[config.mk]
export PLATFORM = ihp-sg13g2
export DESIGN_NAME = uart_tx_engine
export DESIGN_NICKNAME = d
export VERILOG_FILES = /design/src/rtl/uart_pkg.sv /design/src/rtl/uart_baud_counter.sv /design/src/rtl/uart_tx_engine.sv
export SDC_FILE = /design/constraint.sdc
export NUM_CORES = 1
export LEC_CHECK = 0
export BUFFER_PORTS_ARGS = -buffer_cell sg13g2_buf_2
export CORE_ASPECT_RATIO = 1.75
export CORE_MARGIN = 18
export CORE_UTILIZATION = 30
export CTS_BUF_LIST = sg13g2_buf_16
export CTS_CLUSTER_SIZE = 8
export DETAILED_ROUTE_END_ITERATION = 8
export SLEW_MARGIN = 20
export SYNTH_ARGS = -nofsm -noshare
export SYNTH_HDL_FRONTEND = slang
export SYNTH_SLANG_ARGS = --single-unit
export TNS_END_PERCENT = 1
[constraint.sdc]
create_clock -name i_clk -period 1.1 [get_ports i_clk]
set_clock_uncertainty 0.15 [all_clocks]
set_input_delay 0.275 -clock i_clk [delete_from_list [all_inputs] [get_ports i_clk]]
set_output_delay 0.275 -clock i_clk [all_outputs]
set_load 0.05 [all_outputs]
[src/rtl/uart_pkg.sv]
// Shared UART constants and the transmit FSM state encoding.
// The receive side uses the same baud defaults.
package uart_pkg;
  localparam int UART_CLKS_PER_BIT = 868;  // 100 MHz / 115200
  localparam int DATA_WIDTH        = 8;

  typedef enum logic [2:0] {
    TX_IDLE      = 3'd0,
    TX_WAIT_DATA = 3'd1,
    TX_START     = 3'd2,
    TX_DATA      = 3'd3,
    TX_STOP      = 3'd4
  } tx_state_t;
endpackage

[src/rtl/uart_baud_counter.sv]
// Bit-period counter: counts 0..CLKS_PER_BIT-1 while enabled and pulses tc on the terminal count.
// Shared between the TX and RX engines.
module uart_baud_counter #(
  parameter int CLKS_PER_BIT = 868
) (
  input  logic i_clk,
  input  logic i_rst,
  input  logic clear,
  input  logic enable,
  output logic tc
);
  localparam int CW = (CLKS_PER_BIT > 1) ? $clog2(CLKS_PER_BIT) : 1;
  localparam logic [CW-1:0] LAST = CW'(CLKS_PER_BIT - 1);

  logic [CW-1:0] cnt_reg;

  assign tc = enable && !clear && (cnt_reg == LAST);

  // Wrap at the terminal count so the counter never runs past the bit period.
  always_ff @(posedge i_clk or posedge i_rst) begin
    if (i_rst) begin
      cnt_reg <= '0;
    end else if (clear) begin
      cnt_reg <= '0;
    end else if (enable) begin
      cnt_reg <= tc ? '0 : cnt_reg + 1'b1;
    end
  end
endmodule

[src/rtl/uart_tx_engine.sv]
// UART 8N1 transmitter that pulls bytes from a first-word-fall-through-free FIFO read port
// (data valid one cycle after an accepted read) and serialises them LSB first.
module uart_tx_engine
  import uart_pkg::*;
#(
  parameter int CLKS_PER_BIT = UART_CLKS_PER_BIT,
  parameter int WIDTH        = DATA_WIDTH
) (
  input  logic             i_clk,
  input  logic             i_rst,
  input  logic             i_fifo_empty,
  output logic             o_fifo_rd_en,
  input  logic [WIDTH-1:0] i_fifo_rd_data,
  input  logic             i_fifo_rd_valid,
  output logic             o_tx,
  output logic             o_busy,
  output logic             o_done
);
  localparam int BW = (WIDTH > 1) ? $clog2(WIDTH) : 1;
  localparam logic [BW-1:0] LAST_BIT = BW'(WIDTH - 1);

  tx_state_t        state_reg, state_next;
  logic             rd_en_reg, rd_en_next;
  logic             tx_reg, tx_next;
  logic [WIDTH-1:0] shift_reg, shift_next;
  logic [BW-1:0]    bit_reg, bit_next;
  logic             wait_reg, wait_next;
  logic             baud_clear, baud_en, baud_tc, done;

  uart_baud_counter #(.CLKS_PER_BIT(CLKS_PER_BIT)) u_baud (
    .i_clk  (i_clk),
    .i_rst  (i_rst),
    .clear  (baud_clear),
    .enable (baud_en),
    .tc     (baud_tc)
  );

  always_ff @(posedge i_clk or posedge i_rst) begin
    if (i_rst) begin
      state_reg <= TX_IDLE;
      rd_en_reg <= 1'b0;
      tx_reg    <= 1'b1;
      shift_reg <= '0;
      bit_reg   <= '0;
      wait_reg  <= 1'b0;
    end else begin
      state_reg <= state_next;
      rd_en_reg <= rd_en_next;
      tx_reg    <= tx_next;
      shift_reg <= shift_next;
      bit_reg   <= bit_next;
      wait_reg  <= wait_next;
    end
  end

  always_comb begin
    state_next = state_reg;
    rd_en_next = 1'b0;
    tx_next    = tx_reg;
    shift_next = shift_reg;
    bit_next   = bit_reg;
    wait_next  = wait_reg;
    baud_clear = 1'b0;
    baud_en    = 1'b0;
    done       = 1'b0;
    case (state_reg)
      TX_IDLE: begin
        tx_next  = 1'b1;
        bit_next = '0;
        if (!i_fifo_empty) begin
          rd_en_next = 1'b1;
          wait_next  = 1'b0;
          state_next = TX_WAIT_DATA;
        end
      end
      TX_WAIT_DATA: begin
        // Give up after the second edge so an empty-flag race cannot hang the engine.
        baud_clear = 1'b1;
        if (i_fifo_rd_valid) begin
          shift_next = i_fifo_rd_data;
          tx_next    = 1'b0;
          state_next = TX_START;
        end else if (wait_reg) begin
          state_next = TX_IDLE;
        end else begin
          wait_next = 1'b1;
        end
      end
      TX_START: begin
        baud_en = 1'b1;
        if (baud_tc) begin
          tx_next    = shift_reg[0];
          shift_next = shift_reg >> 1;
          bit_next   = '0;
          state_next = TX_DATA;
        end
      end
      TX_DATA: begin
        baud_en = 1'b1;
        if (baud_tc) begin
          if (bit_reg == LAST_BIT) begin
            tx_next    = 1'b1;
            bit_next   = '0;
            state_next = TX_STOP;
          end else begin
            tx_next    = shift_reg[0];
            shift_next = shift_reg >> 1;
            bit_next   = bit_reg + 1'b1;
          end
        end
      end
      TX_STOP: begin
        baud_en = 1'b1;
        if (baud_tc) begin
          done       = 1'b1;
          state_next = TX_IDLE;
        end
      end
      default: state_next = TX_IDLE;
    endcase
  end

  assign o_fifo_rd_en = rd_en_reg;
  assign o_tx         = tx_reg;
  assign o_busy       = (state_reg != TX_IDLE);
  assign o_done       = done;
endmodule

[ihp-sg13g2_excerpts/config.mk]
# Some lines of ihp-sg13g2/config.mk
# The design's config.mk overrides what is set with ?=.
export DONT_USE_CELLS += \
sg13g2_lgcp_1 \
sg13g2_sighold \
sg13g2_slgcp_1 \
sg13g2_dfrbp_2
export IO_PLACER_V ?= Metal2
export IO_PLACER_H ?= Metal3
export MIN_ROUTING_LAYER    ?= Metal2
export MAX_ROUTING_LAYER    ?= Metal5
[ihp-sg13g2_excerpts/tech.lef]
# Some lines of ihp-sg13g2/lef/sg13g2_tech.lef
LAYER Metal2
  TYPE ROUTING ;
  DIRECTION VERTICAL ;
  PITCH 0.48 ;
  WIDTH 0.20 ;
END Metal2
LAYER Metal3
  TYPE ROUTING ;
  DIRECTION HORIZONTAL ;
  PITCH 0.42 ;
  WIDTH 0.20 ;
END Metal3
LAYER Metal4
  TYPE ROUTING ;
  DIRECTION VERTICAL ;
  PITCH 0.48 ;
  WIDTH 0.20 ;
END Metal4
LAYER Metal5
  TYPE ROUTING ;
  DIRECTION HORIZONTAL ;
  PITCH 0.42 ;
  WIDTH 0.20 ;
END Metal5
# Some lines of ihp-sg13g2/lef/sg13g2_stdcell.lef
SITE CoreSite
  CLASS CORE ;
  SIZE 0.48 BY 3.78 ;
END CoreSite
[ihp-sg13g2_excerpts/setRC.tcl]
# Some lines of ihp-sg13g2/setRC.tcl
# kohm/um and pF/um, for estimates until the routed wires are extracted.
set_layer_rc -layer Metal2 -resistance 2.53519E-03 -capacitance 1.69121E-04
set_layer_rc -layer Metal3 -resistance 1.54329E-03 -capacitance 1.82832E-04
set_layer_rc -layer Metal4 -resistance 6.31424E-04 -capacitance 1.66454E-04
set_layer_rc -layer Metal5 -resistance 6.84051E-04 -capacitance 8.57431E-05
set_wire_rc -signal -resistance 2.07259E-03 -capacitance 1.73072E-04
set_wire_rc -clock -resistance 2.48603E-03 -capacitance 1.44812E-04
[ihp-sg13g2_excerpts/cells.lib]
/* Parts of the Liberty data used for synthesis and timing (excerpt, values as in the source). It
   holds, for a selection of cell families, the type with the most total area after synthesis of run
   1. It also covers part of the worst setup path after layout of run 1. Some of that path's arcs
   have their delay table, in full. Further tables are examples, with their first few index points
   only. Everything else is left out. */
/* ihp-sg13g2/lib/sg13g2_stdcell_typ_1p20V_25C.lib */
library (sg13g2_stdcell_typ_1p20V_25C) {
  delay_model : table_lookup;
  capacitive_load_unit (1,pf);
  leakage_power_unit : "1pW";
  time_unit : "1ns";
  voltage_unit : "1V";
  input_threshold_pct_fall : 50;
  input_threshold_pct_rise : 50;
  nom_temperature : 25;
  nom_voltage : 1.2;
  output_threshold_pct_fall : 50;
  output_threshold_pct_rise : 50;
  slew_lower_threshold_pct_fall : 20;
  slew_lower_threshold_pct_rise : 20;
  slew_upper_threshold_pct_fall : 80;
  slew_upper_threshold_pct_rise : 80;
  operating_conditions (sg13g2_stdcell_typ_1p20V_25C) {
    process : 1;
    temperature : 25;
    voltage : 1.2;
  }
  power_lut_template (POWER_7x7ds1) {
    variable_1 : input_transition_time;
    variable_2 : total_output_net_capacitance;
  }
  lu_table_template (TIMING_DELAY_7x7ds1) {
    variable_1 : input_net_transition;
    variable_2 : total_output_net_capacitance;
  }
  power_lut_template (passive_POWER_7x1ds1) {
    variable_1 : input_transition_time;
  }
  cell (sg13g2_a21oi_1) {
    area : 9.072;
    cell_leakage_power : 114.477;
    pin (Y) {
      direction : "output";
      function : "!((A1*A2)+B1)";
    }
    pin (A1) {
      direction : "input";
      capacitance : 0.00301392;
    }
    pin (A2) {
      direction : "input";
      capacitance : 0.00304949;
    }
    pin (B1) {
      direction : "input";
      capacitance : 0.00287829;
    }
  }
  cell (sg13g2_and4_1) {
    area : 14.5152;
    pin (X) {
      direction : "output";
      function : "(A*B*C*D)";
      timing () {
        related_pin : "C";
        timing_sense : positive_unate;
        timing_type : combinational;
        cell_rise (TIMING_DELAY_7x7ds1) {
          index_1 ("0.0186, 0.0966, 0.174, 0.3294, 0.6408, 1.263, 2.5074");
          index_2 ("0.001, 0.0234, 0.039, 0.0648, 0.108, 0.18, 0.3");
          values ( \
            "0.135677, 0.218892, 0.264012, 0.336482, 0.456441, 0.65585, 0.988265", \
            "0.163985, 0.247489, 0.292928, 0.36531, 0.48539, 0.684994, 1.01794", \
            "0.185561, 0.270213, 0.315775, 0.388469, 0.508559, 0.708161, 1.04128", \
            "0.219531, 0.307341, 0.353256, 0.42628, 0.546785, 0.74646, 1.07889", \
            "0.270197, 0.363509, 0.410133, 0.483019, 0.603446, 0.803371, 1.13614", \
            "0.337828, 0.445484, 0.495133, 0.56716, 0.688023, 0.887675, 1.21953", \
            "0.431613, 0.562597, 0.6174, 0.694354, 0.817206, 1.01706, 1.35046" \
          );
        }
      }
    }
    pin (A) {
      direction : "input";
      capacitance : 0.00236977;
    }
    pin (B) {
      direction : "input";
      capacitance : 0.00249579;
    }
    pin (C) {
      direction : "input";
      capacitance : 0.00249119;
    }
    pin (D) {
      direction : "input";
      capacitance : 0.00249915;
    }
  }
  cell (sg13g2_buf_2) {
    area : 9.072;
    pin (X) {
      direction : "output";
      function : "A";
      timing () {
        related_pin : "A";
        timing_sense : positive_unate;
        timing_type : combinational;
        cell_fall (TIMING_DELAY_7x7ds1) {
          index_1 ("0.0186, 0.0966, 0.174, 0.3294, 0.6408, 1.263, 2.5074");
          index_2 ("0.001, 0.0468, 0.078, 0.1296, 0.216, 0.36, 0.6");
          values ( \
            "0.0610477, 0.122568, 0.157706, 0.215185, 0.311077, 0.470558, 0.736255", \
            "0.0973287, 0.160149, 0.195372, 0.252816, 0.348678, 0.508213, 0.773823", \
            "0.121182, 0.185907, 0.221283, 0.278717, 0.374545, 0.533945, 0.799671", \
            "0.154834, 0.224317, 0.259635, 0.317004, 0.4127, 0.572011, 0.837483", \
            "0.200369, 0.278554, 0.314848, 0.371552, 0.466412, 0.625818, 0.890958", \
            "0.25536, 0.348347, 0.386094, 0.442896, 0.537948, 0.696205, 0.961124", \
            "0.323575, 0.436744, 0.478766, 0.539276, 0.635419, 0.794093, 1.05872" \
          );
        }
      }
    }
    pin (A) {
      direction : "input";
      capacitance : 0.00261926;
    }
  }
  cell (sg13g2_dfrbpq_1) {
    area : 48.9888;
    cell_leakage_power : 510.516;
    pin (Q) {
      direction : "output";
      function : "IQ";
    }
    pin (CLK) {
      direction : "input";
      capacitance : 0.00276968;
      internal_power () {
        rise_power (passive_POWER_7x1ds1) {
          index_1 ("0.0186, 0.0966");
          values ( \
            "0.0110468, 0.0106605" \
          );
        }
      }
    }
    pin (D) {
      direction : "input";
      capacitance : 0.00141962;
    }
    pin (RESET_B) {
      direction : "input";
      capacitance : 0.00508666;
    }
    ff (IQ,IQN) {
      clear : "RESET_B'";
      clocked_on : "CLK";
      next_state : "D";
    }
  }
  cell (sg13g2_mux2_1) {
    area : 18.144;
    cell_leakage_power : 246.339;
    pin (X) {
      direction : "output";
      function : "(!S*A0)+(S*A1)";
      internal_power () {
        related_pin : "S";
        rise_power (POWER_7x7ds1) {
          index_1 ("0.0186, 0.0966");
          index_2 ("0.001, 0.0234, 0.039");
          values ( \
            "0.00907677, 0.00945737, 0.00948487", \
            "0.00898543, 0.00934673, 0.00940513" \
          );
        }
      }
    }
    pin (A0) {
      direction : "input";
      capacitance : 0.00278055;
    }
    pin (A1) {
      direction : "input";
      capacitance : 0.00288461;
    }
    pin (S) {
      direction : "input";
      capacitance : 0.00505031;
    }
  }
  cell (sg13g2_nand4_1) {
    area : 10.8864;
    pin (Y) {
      direction : "output";
      function : "!(A*B*C*D)";
      timing () {
        related_pin : "B";
        timing_sense : negative_unate;
        timing_type : combinational;
        cell_fall (TIMING_DELAY_7x7ds1) {
          index_1 ("0.0186, 0.0966, 0.174, 0.3294, 0.6408, 1.263, 2.5074");
          index_2 ("0.001, 0.0234, 0.039, 0.0648, 0.108, 0.18, 0.3");
          values ( \
            "0.0712232, 0.249198, 0.371532, 0.573904, 0.912287, 1.4768, 2.41725", \
            "0.0971045, 0.281225, 0.404159, 0.607289, 0.945852, 1.51009, 2.45048", \
            "0.115536, 0.311595, 0.435433, 0.638403, 0.97753, 1.54208, 2.48256", \
            "0.142168, 0.366828, 0.495835, 0.701153, 1.0408, 1.60588, 2.54714", \
            "0.179651, 0.458491, 0.602686, 0.821321, 1.16821, 1.73442, 2.67545", \
            "0.235331, 0.597597, 0.774187, 1.02576, 1.4034, 1.98936, 2.93715", \
            "0.322433, 0.80121, 1.02814, 1.34115, 1.78887, 2.44142, 3.4374" \
          );
        }
      }
    }
    pin (A) {
      direction : "input";
      capacitance : 0.00287103;
    }
    pin (B) {
      direction : "input";
      capacitance : 0.00301034;
    }
    pin (C) {
      direction : "input";
      capacitance : 0.00302907;
    }
    pin (D) {
      direction : "input";
      capacitance : 0.00299934;
    }
  }
}
* Word level (Yosys, flattened, before mapping)
Cells that the tools add are included.
** Word-level totals
- Register bits :: 27
- Bits of input ports :: 12
- Output and inout port bits :: 4
- Logic and storage cells :: 73
** Cells by class
- Add/subtract/negate cells :: 2
- Equality and inequality tests :: 15
- Mux-type cells :: 33
- Reduce and logical (&&, ||, !) cells :: 16
** Operator list (number)
- two-way mux 8 bit :: 4
- two-way mux 10 bit :: 3
- two-way mux 3 bit :: 9
- one-hot mux 8 bit (3 select lines) :: 1
- one-hot mux 3 bit (5 select lines) :: 1
- two-way mux 1 bit :: 12
- adder 10 x 1 -> 10 bit, second input constant :: 1
- equality test 10 bit, second input constant :: 1
- != test 2 bit, second input constant :: 5
- one-hot mux 3 bit (3 select lines) :: 1
- nonzero test 3 bit :: 3
- equality test 3 x 2 -> 1 bit, second input constant :: 2
- equality test 3 bit, second input constant :: 2
- != test 2 x 1 -> 1 bit, second input constant :: 3
- AND reduction 3 bit :: 2
- AND reduction 6 bit :: 1
- AND reduction 5 bit :: 1
- one-hot mux 1 bit (4 select lines) :: 1
- AND reduction 4 bit :: 1
- nonzero test 2 bit :: 2
- nonzero test 4 bit :: 1
- adder 3 x 1 -> 3 bit, second input constant :: 1
- equality test 3 x 1 -> 1 bit, second input constant :: 1
- zero test 3 bit :: 1
- other kinds (5) :: 6

* Logic depth before layout (Yosys ltp)
Gate-level depths: netlist of run 1.
- Depth in word-level cells :: 8
- Mapped depth :: 7
- Mapped depth without buffers :: 4

* Modules after synthesis
From an unflattened synthesis of run 1, not the netlist that was laid out.
** Second synthesis, totals
- Cell total of the unflattened synthesis :: 163
- Area, all modules :: 2768.7 µm²
** Modules (own cells, without submodules)
- uart_tx_engine :: times used 1, cells an instance 103, area an instance 1787.1 µm², sequential area each 832.8 µm²
- uart_baud_counter :: times used 1, cells an instance 60, area an instance 981.6 µm², sequential area each 489.9 µm²

* Worst setup path before layout of run 1
OpenSTA, ideal clock, no wires.
- Path type :: register -> output
- Start :: register u_baud.cnt_reg[5]
- End :: output o_done
- Arrival time :: 0.911 ns
- Required time :: 0.675 ns
- Path slack :: -0.236 ns
- Cell stages (with the launch flop) :: 5
- Buffers on the path :: 1
- Path through :: dfrbpq_1 and4_1 nand4_1 buf_2 nor2_1
** On the way
- Longest elaborated chain between the ends :: 4
** RTL lines
- from (decl) :: RTL line uart_baud_counter.sv:15 : logic [CW-1:0] cnt_reg;
- from (signal assigned) :: RTL line uart_baud_counter.sv:26 : cnt_reg <= tc ? '0 : cnt_reg + 1'b1;
- equality test 10 bit :: RTL line uart_baud_counter.sv:17 : assign tc = enable && !clear && (cnt_reg == LAST);
- logical AND 1 bit :: RTL line uart_baud_counter.sv:17
- two-way mux 1 bit :: RTL line uart_tx_engine.sv:114 : if (baud_tc) begin
- two-way mux 1 bit :: RTL line uart_tx_engine.sv:66 : case (state_reg)
- to (decl) :: RTL line uart_tx_engine.sv:17 : output logic o_done
No other way between the ends.

* Worst setup path after layout of run 1
- Start :: register u_baud.cnt_reg[0]
- End :: output o_done
Same word-level chain as after synthesis.

* The excerpt's cells in the synthesized netlist of run 1
** Cells by type
- dfrbpq_1 :: number 27, area of all instances 1322.7 µm²
- mux2_1 :: number 16, area of all instances 290.3 µm²
- a21oi_1 :: number 16, area of all instances 145.2 µm²
- nand4_1 :: number 7, area of all instances 76.2 µm²
- and4_1 :: number 5, area of all instances 72.6 µm²
- buf_2 :: number 3, area of all instances 27.2 µm²
- types not in the excerpt (23) :: number 110, area of all instances 1039.5 µm²
- all cells :: number 184, area of all instances 2973.7 µm²

* Cell delays on the worst setup path of the routed design of run 1
Extracted parasitics: loads include the wires, and delays are computed at the effective capacitance, not at the whole load.
** Launch
- Path type :: register -> output
- Clock arrival at the launching flip-flop :: 0.1335 ns
** Arcs
- dfrbpq_2 :: arc CLK to Q, edges rise to rise, wire delay to the input 0.0000 ns, input transition 0.0227 ns, fanout 3, output load 0.0180 pF, cell delay 0.1961 ns, output arrival 0.3296 ns
- and4_1 :: arc C to X, edges rise to rise, wire delay to the input 0.0002 ns, input transition 0.0492 ns, fanout 2, output load 0.0072 pF, cell delay 0.1700 ns, output arrival 0.4998 ns
- nand4_1 :: arc B to Y, edges rise to fall, wire delay to the input 0.0000 ns, input transition 0.0532 ns, fanout 1, output load 0.0099 pF, cell delay 0.1546 ns, output arrival 0.6544 ns
- buf_2 :: arc A to X, edges fall to fall, wire delay to the input 0.0002 ns, input transition 0.1500 ns, fanout 2, output load 0.0112 pF, cell delay 0.1280 ns, output arrival 0.7826 ns
- nor2_2 :: arc B to Y, edges fall to rise, wire delay to the input 0.0002 ns, input transition 0.0340 ns, fanout 1, output load 0.0136 pF, cell delay 0.0749 ns, output arrival 0.8577 ns
- buf_8 :: arc A to X, edges rise to rise, wire delay to the input 0.0002 ns, input transition 0.0763 ns, fanout 1, output load 0.0519 pF, cell delay 0.1037 ns, output arrival 0.9616 ns
** End of the path
- Arrival time :: 0.9622 ns
- Required time :: 0.6750 ns
- Path slack :: -0.2872 ns

==> flow_summary_export.csv, run 1 <==
group,metric,value,unit
power_and_ir_drop,power_report.internal_total,0.002003,W
drt,detail_route.vias_per_cell,6.039,
die,core-area,9624,sq um
synth,yosys_warnings,1,
place,last_weighted_congestion_value_of_the_routability_driven_placer,0.4583,
synth,syn-num-nets,196,
die,io_pins,16,
synth,synthXorXnorAreaFrac,0.02441,
clocking,tritoncts_num_sinks,27,
sta,slew_violations,0,
power_and_ir_drop,net-switching-power,0.0003263,W
critical_path,critical_path_class,"flip-flop to output pin",
finish,finalInstanceArea,3830,sq um
sta,hold_viol,0,
drt,drc_errors,0,
drt,drtPass1Iterations,4,
power_and_ir_drop,power.share.combinational,0.024,
min_path,holdCritStartpoint,"i_fifo_empty",
synth,post_synthesis_compound_gate_area_fraction,0.1348,
critical_path,data_arrival_at_the_endpoint_of_the_critical_path,0.96,ns
clocking,clk_path_buf_depth,2,
sta,setup_viol,22,
clocking,total_cts_buffers,5,
power_and_ir_drop,p_sw_frac,0.1401,
global_routing,antenna_violations_before_repair,0,
finish,largest_register_ff_count,10,
power_and_ir_drop,leakage,382.5,nW
synth,synth_top_area_share,0.4448,
critical_path,setup.reg_to_reg.worst_slack,-0.23,ns
critical_path,worst_r2r_endpoint,"shift_reg[1]",
global_routing,first_pass_grt_wire_length,9806,um
die,initial_core_util,0.3090,
place,post_dp_cell_area,3491,sq um
critical_path,crit_fanout,3,
power_and_ir_drop,seq_power_share,0.561,
sta,timing.slew.headroom,0.9368,
min_path,hold_path.class,"input pin to flip-flop",
sta,max_slew.worst_pin.slew,0.1586,ns
sta,setup_repair_after_global_routing_missed_its_margin,"true",
drt,detailroute.via_count,1552,
clocking,clock_latency,0.14,ns
synth,largest_family_of_logic_cells_by_synthesized_area,"simple AND/OR/NAND/NOR gates",
sta,highest_achievable_clock_rate,0.7209,GHz
finish,layout-area-overhead-vs-synth,28.80,%
clocking,clock_tree.root_cell,"buf_16",
critical_path,timing.reg2reg.worst_path_depth,7,
synth,synth.most_common_cell,"dfrbpq_1",
global_routing,largest_net_degree_at_the_start_of_global_routing,9,
global_routing,number_of_global_route_vias_before_repair,1477,
finish,layout.filler_cells,626,
critical_path,reg_to_reg_startpoint,"u_baud.cnt_reg[0]",
min_path,whs_endpoint,"o_fifo_rd_en",
synth,synthSimpleGateAreaFrac,0.2251,
outcome,violated_checks,"negative setup slack",
power_and_ir_drop,fin_total_pwr,0.002330,W
sta,finalCriticalPeriod,1.387,ns
power_and_ir_drop,peakVddDrop,3670,uV
synth,synth_area_leader_cell,"dfrbpq_1",
critical_path,crit_path_start_kind,"flip-flop",
place,detailed_placement_hpwl,4961,um
clocking,cts-htree-levels,2,
synth,post_synth_most_frequent_cells,"dfrbpq_1, a21oi_1, mux2_1",
clocking,tritoncts,"built",
synth,synth_sequential_area_ratio,0.4448,
power_and_ir_drop,power_density,608.2,nW/um^2
drt,routedWlPerCell,23.78,um
die,tap_cells,0,
drt,antenna_violating_nets_post_route,0,
clocking,cts.clk_slew.worst_paths,0.02,ns
drt,first_iter_violations,117,
sta,fanout_violations,0,
synth,synth_area_leaders,"dfrbpq_1, mux2_1, a21oi_1, o21ai_1, nand2_1",
synth,yosys_most_used_dff,"dfrbpq_1",
die,fp-row-count,34,
sta,final.period_utilization,1.261,
synth,muxShareOfSynthArea,0.09763,
synth,post_synthesis_cell_area,2974,sq um
synth,synthCells,184,
critical_path,crit_path_end_kind,"output pin",
min_path,holdPathStages,2,
synth,synth_cell_type_count,29,
flow_run,cap_violations,0,
sta,final_critical_path_setup_slack,-0.2872,ns
drt,wl,6112,um
power_and_ir_drop,clock_power_share,0.415,
critical_path,cp_data_required_time,0.67,ns
synth,synth.avg_cell_area,16.16,sq um
outcome,status,"finished with violations",
synth,synth_seq_cells,27,
global_routing,grt.total_usage,0.04725,
die,die_outline_area,18660,sq um
finish,nNetsFinal,268,
finish,antennaDiodeCount,0,
global_routing,grt_overflow,0,
die,die-height,167.7,um
finish,post_route_cells_drive_above_1_share,0.1868,
die,die_w,111.3,um
place,placement.io_buffers,15,
==> final cells by class <==
cell class	instances	area, sq um	share of cell area
Multi-Input combinational cell	132	1437	0.3752
Timing Repair Buffer	78	742.1	0.1937
Sequential cell	27	1335	0.3487
Inverter	12	72.58	0.01895
Clock buffer	5	226.8	0.05921
Clock inverter	3	16.33	0.004263
==> worst max path at each step <==
stage,startpoint,cells after the start,to
after floorplan,u_baud.cnt_reg[0],4,o_done
after global placement,u_baud.cnt_reg[1],5,o_done
after detailed placement,u_baud.cnt_reg[1],5,o_done
after CTS,u_baud.cnt_reg[1],5,o_done
after global routing,u_baud.cnt_reg[0],5,o_done
final,u_baud.cnt_reg[0],5,o_done
==> power groups by stage <==
stage	sequential [W]	combinational, W	clock (W)
CTS	0.00131	0.0000566	0.000985
floorplan	0.00131	0.0000242	0
finish	0.00131	0.0000560	0.000967
global route	0.00131	0.0000613	0.00102
global placement	0.00131	0.0000563	0
detailed placement	0.00131	0.0000562	0
==> logic make-up after synthesis <==
kind of cell / after synthesis
xor gates and xnor gates: 5
AOI/OAI and AO/OA: 40
muxes: 16
and+or+nand+nor: 71
buffers and inverters: 25
DFF: 27
==> cells in the final DEF, fill, tap and decap left out, types with 4 or more instances in the layout <==
| master | count |
|---|---|
| dfrbpq_2 | 7 |
| a21oi_1 | 16 |
| nor2b_1 | 6 |
| and4_1 | 5 |
| buf_1 | 46 |
| nand2_1 | 12 |
| a221oi_1 | 5 |
| dfrbpq_1 | 20 |
| nor2_1 | 8 |
| nand3_1 | 9 |
| mux2_1 | 16 |
| and2_1 | 4 |
| inv_1 | 13 |
| o21ai_1 | 14 |
| nor3_1 | 5 |
| buf_2 | 22 |
| a22oi_1 | 4 |
| buf_16 | 5 |
| nand4_1 | 7 |
| nand2b_1 | 7 |
| buf_8 | 7 |
==> what timing repair did <==
action / CTS / global route
resized for setup: 12 / 1
pin swaps: 5 / 4
endpoints found under the setup margin: 24 / 26
setup buffers: 2 / 1
hold buffers: 0 / 0
==> metrics by stage <==
step                setup slack [ns]  utilization  hold slack (ns)  setup TNS (ns)  cells
detailed placement           -0.1881       0.3627           0.1621          -2.194    246
CTS                          -0.2920       0.3971           0.1143          -3.380    256
floorplan                   -0.06084            -           0.1255         -0.5889    184
global placement             -0.1578       0.3627           0.1564          -1.546    246
global route                 -0.3361       0.3980           0.1203          -5.923    257
finish                       -0.2872       0.3980           0.1222          -4.467    257
==> worst max-delay path: stages (launching register included) <==
cell and delay (ns):
dfrbpq_2 0.20, and4_1 0.17, nand4_1 0.15, buf_2 0.13, nor2_2 0.07, buf_8 0.10
==> layer usage <==
layer,global-route usage,vias up,wire (um)
Metal1,-,827,-
Metal2,0.1497,675,3882
Metal3,0.05037,50,1857
Metal4,0.001522,0,372
Metal5,0,-,0
No activity file was read; power rests on OpenSTA's default activity.
==> run 2: changes to the inputs <==
--- a/config.mk
+++ b/config.mk
@@ -6,12 +6,13 @@
 export NUM_CORES = 1
 export LEC_CHECK = 0
 export BUFFER_PORTS_ARGS = -buffer_cell sg13g2_buf_2
-export CORE_ASPECT_RATIO = 1.75
 export CORE_MARGIN = 18
-export CORE_UTILIZATION = 30
+export CORE_UTILIZATION = 53
 export CTS_BUF_LIST = sg13g2_buf_16
 export CTS_CLUSTER_SIZE = 8
 export DETAILED_ROUTE_END_ITERATION = 8
+export PLACE_DENSITY = 0.77
+export RECOVER_POWER = 25
 export SLEW_MARGIN = 20
 export SYNTH_ARGS = -nofsm -noshare
 export SYNTH_HDL_FRONTEND = slang
==> flow_summary_export.csv, run 2 (synthesis results as in run 1) <==
group,metric,value,unit
finish,antennaDiodeCount,0,
outcome,violated_checks,"negative setup slack",
sta,slew_violations,0,
critical_path,critical_path.cell_chain,"and4_1 > nand4_1 > buf_2 > nor2_2 > buf_8",
drt,detailroute.via_count,1576,
sta,setup_viol,23,
place,detailed_placement_hpwl,4305,um
die,fp-row-count,19,
sta,highest_achievable_clock_rate,0.7815,GHz
power_and_ir_drop,seq_power_share,0.567,
power_and_ir_drop,clock_power_share,0.411,
finish,largest_register_ff_count,10,
finish,post_route_cells_drive_above_1_share,0.1952,
die,die_outline_area,12300,sq um
finish,area_of_the_multi_input_gates,1439,sq um
sta,timing.slew.headroom,0.9068,
place,last_weighted_congestion_value_of_the_routability_driven_placer,0.4778,
drt,antenna_violating_nets_post_route,0,
finish,regArea,1335,sq um
power_and_ir_drop,power_report.internal_total,0.001999,W
sta,hold_viol,0,
clocking,tritoncts,"built",
global_routing,number_of_global_route_vias_before_repair,1530,
critical_path,cp_data_required_time,0.67,ns
outcome,status,"finished with violations",
sta,max_slew.worst_pin.slew,0.2338,ns
power_and_ir_drop,p_sw_frac,0.1327,
finish,layout_common_cells,"buf_1, buf_2, dfrbpq_1",
die,tap_cells,0,
critical_path,timing.critical_path.buf_inv,2,
finish,layout.filler_cells,224,
min_path,hold_path.class,"input pin to flip-flop",
place,placement.io_buffers,15,
sta,whs,0.1184,ns
global_routing,largest_net_degree_at_the_start_of_global_routing,9,
power_and_ir_drop,power.share.combinational,0.023,
die,die-height,110.9,um
global_routing,first_pass_grt_wire_length,9172,um
drt,detail_route.vias_per_cell,6.279,
die,die_w,110.9,um
clocking,postCtsHoldBufs,0,
power_and_ir_drop,peakVddDrop,10450,uV
clocking,tritoncts_num_sinks,27,
critical_path,crit_path_start_kind,"flip-flop",
flow_run,cap_violations,0,
finish,layout-area-overhead-vs-synth,28.25,%
power_and_ir_drop,leakage,129.3,nW
global_routing,grt_overflow,0,
global_routing,grt.total_usage,0.06657,
drt,routedWlPerCell,22.63,um
critical_path,critical_path_class,"flip-flop to output pin",
critical_path,highest_cell_delay_on_the_worst_timing_path,0.18,ns
critical_path,crit_slowest_cell,"dfrbpq_1",
clocking,clock_latency,0.13,ns
die,initial_core_util,0.5565,
sta,finalCriticalPeriod,1.280,ns
drt,first_iter_violations,101,
power_and_ir_drop,net-switching-power,0.0003058,W
critical_path,data_arrival_at_the_endpoint_of_the_critical_path,0.85,ns
sta,fanout_violations,0,
critical_path,worst_path_dominant_cell_family,"simple AND/OR/NAND/NOR gates",
finish,nNetsFinal,262,
drt,drtPass1Iterations,4,
power_and_ir_drop,power_density,604.3,nW/um^2
die,io_pins,16,
die,core-area,5343,sq um
critical_path,crit_path_end_kind,"output pin",
drt,drc_errors,0,
critical_path,crit_fanout,2,
finish,most_common_cell_after_layout_fill_and_taps_aside,"buf_1",
clocking,clock_tree.root_cell,"buf_16",
global_routing,antenna_violations_before_repair,0,
clocking,clk_path_buf_depth,2,
clocking,cts.clk_slew.worst_paths,0.02,ns
clocking,cts-htree-levels,2,
sta,setup_repair_after_global_routing_missed_its_margin,"true",
finish,fin_util,0.7138,
clocking,total_cts_buffers,5,
drt,wl,5679,um
sta,final.period_utilization,1.163,
sta,final_critical_path_setup_slack,-0.1797,ns
[run 2: cell types whose count changed in the layout (fill, tap and decap cells not counted)]
| cell | previous run | this run |
|---|---|---|
| buf_1 | 46 | 39 |
| buf_2 | 22 | 24 |
| buf_4 | 3 | 1 |
| and4_1 | 5 | 4 |
| and4_2 | 0 | 1 |
| buf_16 | 5 | 6 |
| inv_1 | 13 | 14 |
| inv_2 | 1 | 0 |
[run 2: final cells by class]
class | instances | share of cell area
clock inverters | 3 | 0.004282
clock buffers | 5 | 0.05947
flip-flops and latches | 27 | 0.3501
multi-input cells | 132 | 0.3773
repair buffers | 72 | 0.1903
inverters | 12 | 0.01855
[run 2: per-stage QoR]
stage               setup slack, ns  total power, W  cell area, sq um  TNS [ns]  std cells
CTS                         -0.1614        0.002326              3807    -2.384        251
finish                      -0.1797        0.002305              3814    -2.794        251
floorplan                  -0.06084        0.001337              2983   -0.5889        184
global placement           -0.06964        0.001367              3467   -0.7661        240
global route                -0.2285        0.002374              3814    -4.365        251
detailed placement          -0.1246        0.001369              3467    -1.338        240
[run 2: path summary, 6_finish.rpt]
path | startpoint | endpoint | slack (ns) | depth (start not counted)
min in group asynchronous | i_rst | state_reg[2] | 0.44 | 3
max in group asynchronous | i_rst | o_tx | 0.15 | 4
setup / recovery | u_baud.cnt_reg[5] | o_done | -0.18 | 5
hold / removal | i_fifo_empty | o_fifo_rd_en | 0.12 | 2
hold reg to reg | wait_reg | wait_reg | 0.16 | 2
setup reg to reg | u_baud.cnt_reg[5] | shift_reg[5] | -0.15 | 6
[run 2: per-layer routing]
layer,vias to the layer above,track usage,routed length (um)
Metal3,74,0.09507,2334
Metal5,-,0,0
Metal1,811,-,-
Metal2,691,0.1817,2897
Metal4,0,0.001182,446
[run 2: power groups by stage]
stage	Sequential [W]	Clock [W]	Combinational, W
CTS	0.00130	0.000965	0.0000569
finish	0.00131	0.000946	0.0000528
global route	0.00130	0.00101	0.0000583
floorplan	0.00131	0	0.0000242
detailed placement	0.00131	0	0.0000561
global placement	0.00131	0	0.0000541
[run 2: what timing repair did]
| action | 4_1_cts | 5_1_grt |
|---|---|---|
| resized for setup | 11 | 7 |
| endpoints found under the setup margin | 26 | 26 |
| cloned | 0 | 0 |
| setup buffers | 3 | 0 |
| pin swaps | 8 | 2 |
==> run 3: changes to the inputs <==
--- a/config.mk
+++ b/config.mk
@@ -6,13 +6,17 @@
 export NUM_CORES = 1
 export LEC_CHECK = 0
 export BUFFER_PORTS_ARGS = -buffer_cell sg13g2_buf_2
+export CELL_PAD_IN_SITES_DETAIL_PLACEMENT = 1
+export CELL_PAD_IN_SITES_GLOBAL_PLACEMENT = 1
+export CORE_ASPECT_RATIO = 1.75
 export CORE_MARGIN = 18
-export CORE_UTILIZATION = 53
+export CORE_UTILIZATION = 43
 export CTS_BUF_LIST = sg13g2_buf_16
 export CTS_CLUSTER_SIZE = 8
 export DETAILED_ROUTE_END_ITERATION = 8
-export PLACE_DENSITY = 0.77
+export PLACE_DENSITY_LB_ADDON = 0.1
 export RECOVER_POWER = 25
+export SETUP_SLACK_MARGIN = 0.2
 export SLEW_MARGIN = 20
 export SYNTH_ARGS = -nofsm -noshare
 export SYNTH_HDL_FRONTEND = slang
==> flow_summary_export.csv, run 3 (synthesis results as in run 1) <==
group,metric,value,unit
outcome,status,"finished with violations",
outcome,violated_checks,"negative setup slack",
drt,routedWlPerCell,27.12,um
finish,most_common_cell_after_layout_fill_and_taps_aside,"buf_1",
sta,highest_achievable_clock_rate,0.7841,GHz
drt,drtPass1Iterations,4,
global_routing,grt.total_usage,0.07011,
drt,drc_errors,0,
sta,finalCriticalPeriod,1.275,ns
clocking,clock_tree.root_cell,"buf_16",
critical_path,crit_path_start_kind,"flip-flop",
global_routing,grt_overflow,0,
critical_path,data_arrival_at_the_endpoint_of_the_critical_path,0.85,ns
die,core-area,6604,sq um
place,last_weighted_congestion_value_of_the_routability_driven_placer,0.4781,
global_routing,largest_net_degree_at_the_start_of_global_routing,9,
sta,max_slew.worst_pin.slew,0.2325,ns
drt,antenna_violating_nets_post_route,0,
min_path,hold_path.class,"input pin to flip-flop",
sta,slew_violations,0,
place,placement.io_buffers,15,
finish,largest_register_ff_count,10,
place,dp.cells,242,
die,die-height,146.0,um
die,io_pins,16,
clocking,clock_latency,0.14,ns
finish,fin_cells,253,
die,fp-row-count,28,
die,tap_cells,0,
power_and_ir_drop,leakage,175.1,nW
clocking,cts-htree-levels,2,
sta,fanout_violations,0,
clocking,clk_path_buf_depth,2,
finish,fin_util,0.5810,
clocking,tritoncts,"built",
place,detailed_placement_hpwl,5256,um
clocking,cts.clk_slew.worst_paths,0.02,ns
drt,detailroute.via_count,1616,
clocking,tritoncts_num_sinks,27,
finish,antennaDiodeCount,0,
sta,hold_viol,0,
sta,timing.slew.headroom,0.9073,
die,die_outline_area,14440,sq um
global_routing,number_of_global_route_vias_before_repair,1683,
sta,setup_repair_after_global_routing_missed_its_margin,"true",
die,initial_core_util,0.4503,
drt,detail_route.vias_per_cell,6.387,
flow_run,cap_violations,0,
global_routing,first_pass_grt_wire_length,10990,um
drt,wl,6861,um
global_routing,antenna_violations_before_repair,0,
critical_path,cp_data_required_time,0.67,ns
sta,setup_viol,23,
clocking,total_cts_buffers,5,
finish,post_route_cells_drive_above_1_share,0.2134,
critical_path,critical_path_class,"flip-flop to output pin",
finish,nNetsFinal,264,
power_and_ir_drop,power_density,607.3,nW/um^2
sta,final_critical_path_setup_slack,-0.1754,ns
sta,final.period_utilization,1.159,
critical_path,crit_path_end_kind,"output pin",
drt,first_iter_violations,184,
die,die_w,98.87,um
power_and_ir_drop,peakVddDrop,5459,uV
critical_path,crit_fanout,2,
finish,layout_common_cells,"buf_1, buf_2, dfrbpq_1",
finish,layout-area-overhead-vs-synth,29.04,%
place,pre_cts_ws,-0.1353,ns
sta,setup-tns-final,-1.720,ns
==> run 3: changes by cell type in the layout (fill, tap and decap cells not counted), sizes merged <==
cell	before	now
buf	77	79
==> run 3: metrics by stage <==
stage / hold WS (ns) / cell area [sq um] / power, W
after CTS: 0.1193 / 3799 / 0.002340
after detailed placement: 0.1627 / 3462 / 0.001364
final: 0.1277 / 3837 / 0.002330
after floorplan: 0.1255 / 2983 / 0.001337
after global placement: 0.1534 / 3462 / 0.001362
after global routing: 0.1181 / 3837 / 0.002382
==> run 3: final cells by class <==
type | instances | area (sq um)
Clock buffer | 5 | 226.8
Inverter | 12 | 74.39
Multi-Input combinational cell | 132 | 1459
Timing Repair Buffer | 74 | 723.9
Fill cell | 440 | 2767
Sequential cell | 27 | 1337
Clock inverter | 3 | 16.33
==> run 3: timing repair <==
action / CTS / global route
hold buffers: 0 / 0
endpoints found under the setup margin: 29 / 45
pin swaps: 11 / 2
setup buffers: 2 / 1
gates resized for setup: 19 / 7
==> run 3: final timing paths <==
path                              startpoint           endpoint  slack [ns]  cells after the start
max                        u_baud.cnt_reg[5]             o_done       -0.18                      5
max reg2reg                u_baud.cnt_reg[5]         bit_reg[2]       -0.12                      7
min in group asynchronous              i_rst       shift_reg[4]        0.39                      2
min                             i_fifo_empty       o_fifo_rd_en        0.13                      2
min reg2reg                     shift_reg[2]       shift_reg[2]        0.16                      1
max in group asynchronous              i_rst  u_baud.cnt_reg[8]        0.21                      3
==> run 3: metal layers <==
layer / vias to the layer above / track usage / routed length, um
Metal4: 0 / 0.006269 / 298
Metal1: 815 / - / -
Metal5: - / 0 / 0
Metal2: 765 / 0.2092 / 4243
Metal3: 36 / 0.07945 / 2319
==> run 3: where the power goes <==
| part | total (W) | switching (W) | internal [W] |
|---|---|---|---|
| Combinational | 0.0000504 | 0.0000285 | 0.0000219 |
| Clock | 0.000973 | 0.000302 | 0.000671 |
| Sequential | 0.00131 | 0.00000248 | 0.00130 |
==> run 3: worst max-delay path, stage by stage (launching register included) <==
cell,delay [ns]
dfrbpq_2,0.18
and4_1,0.17
nand4_1,0.10
buf_4,0.10
nor2_2,0.06
buf_8,0.10
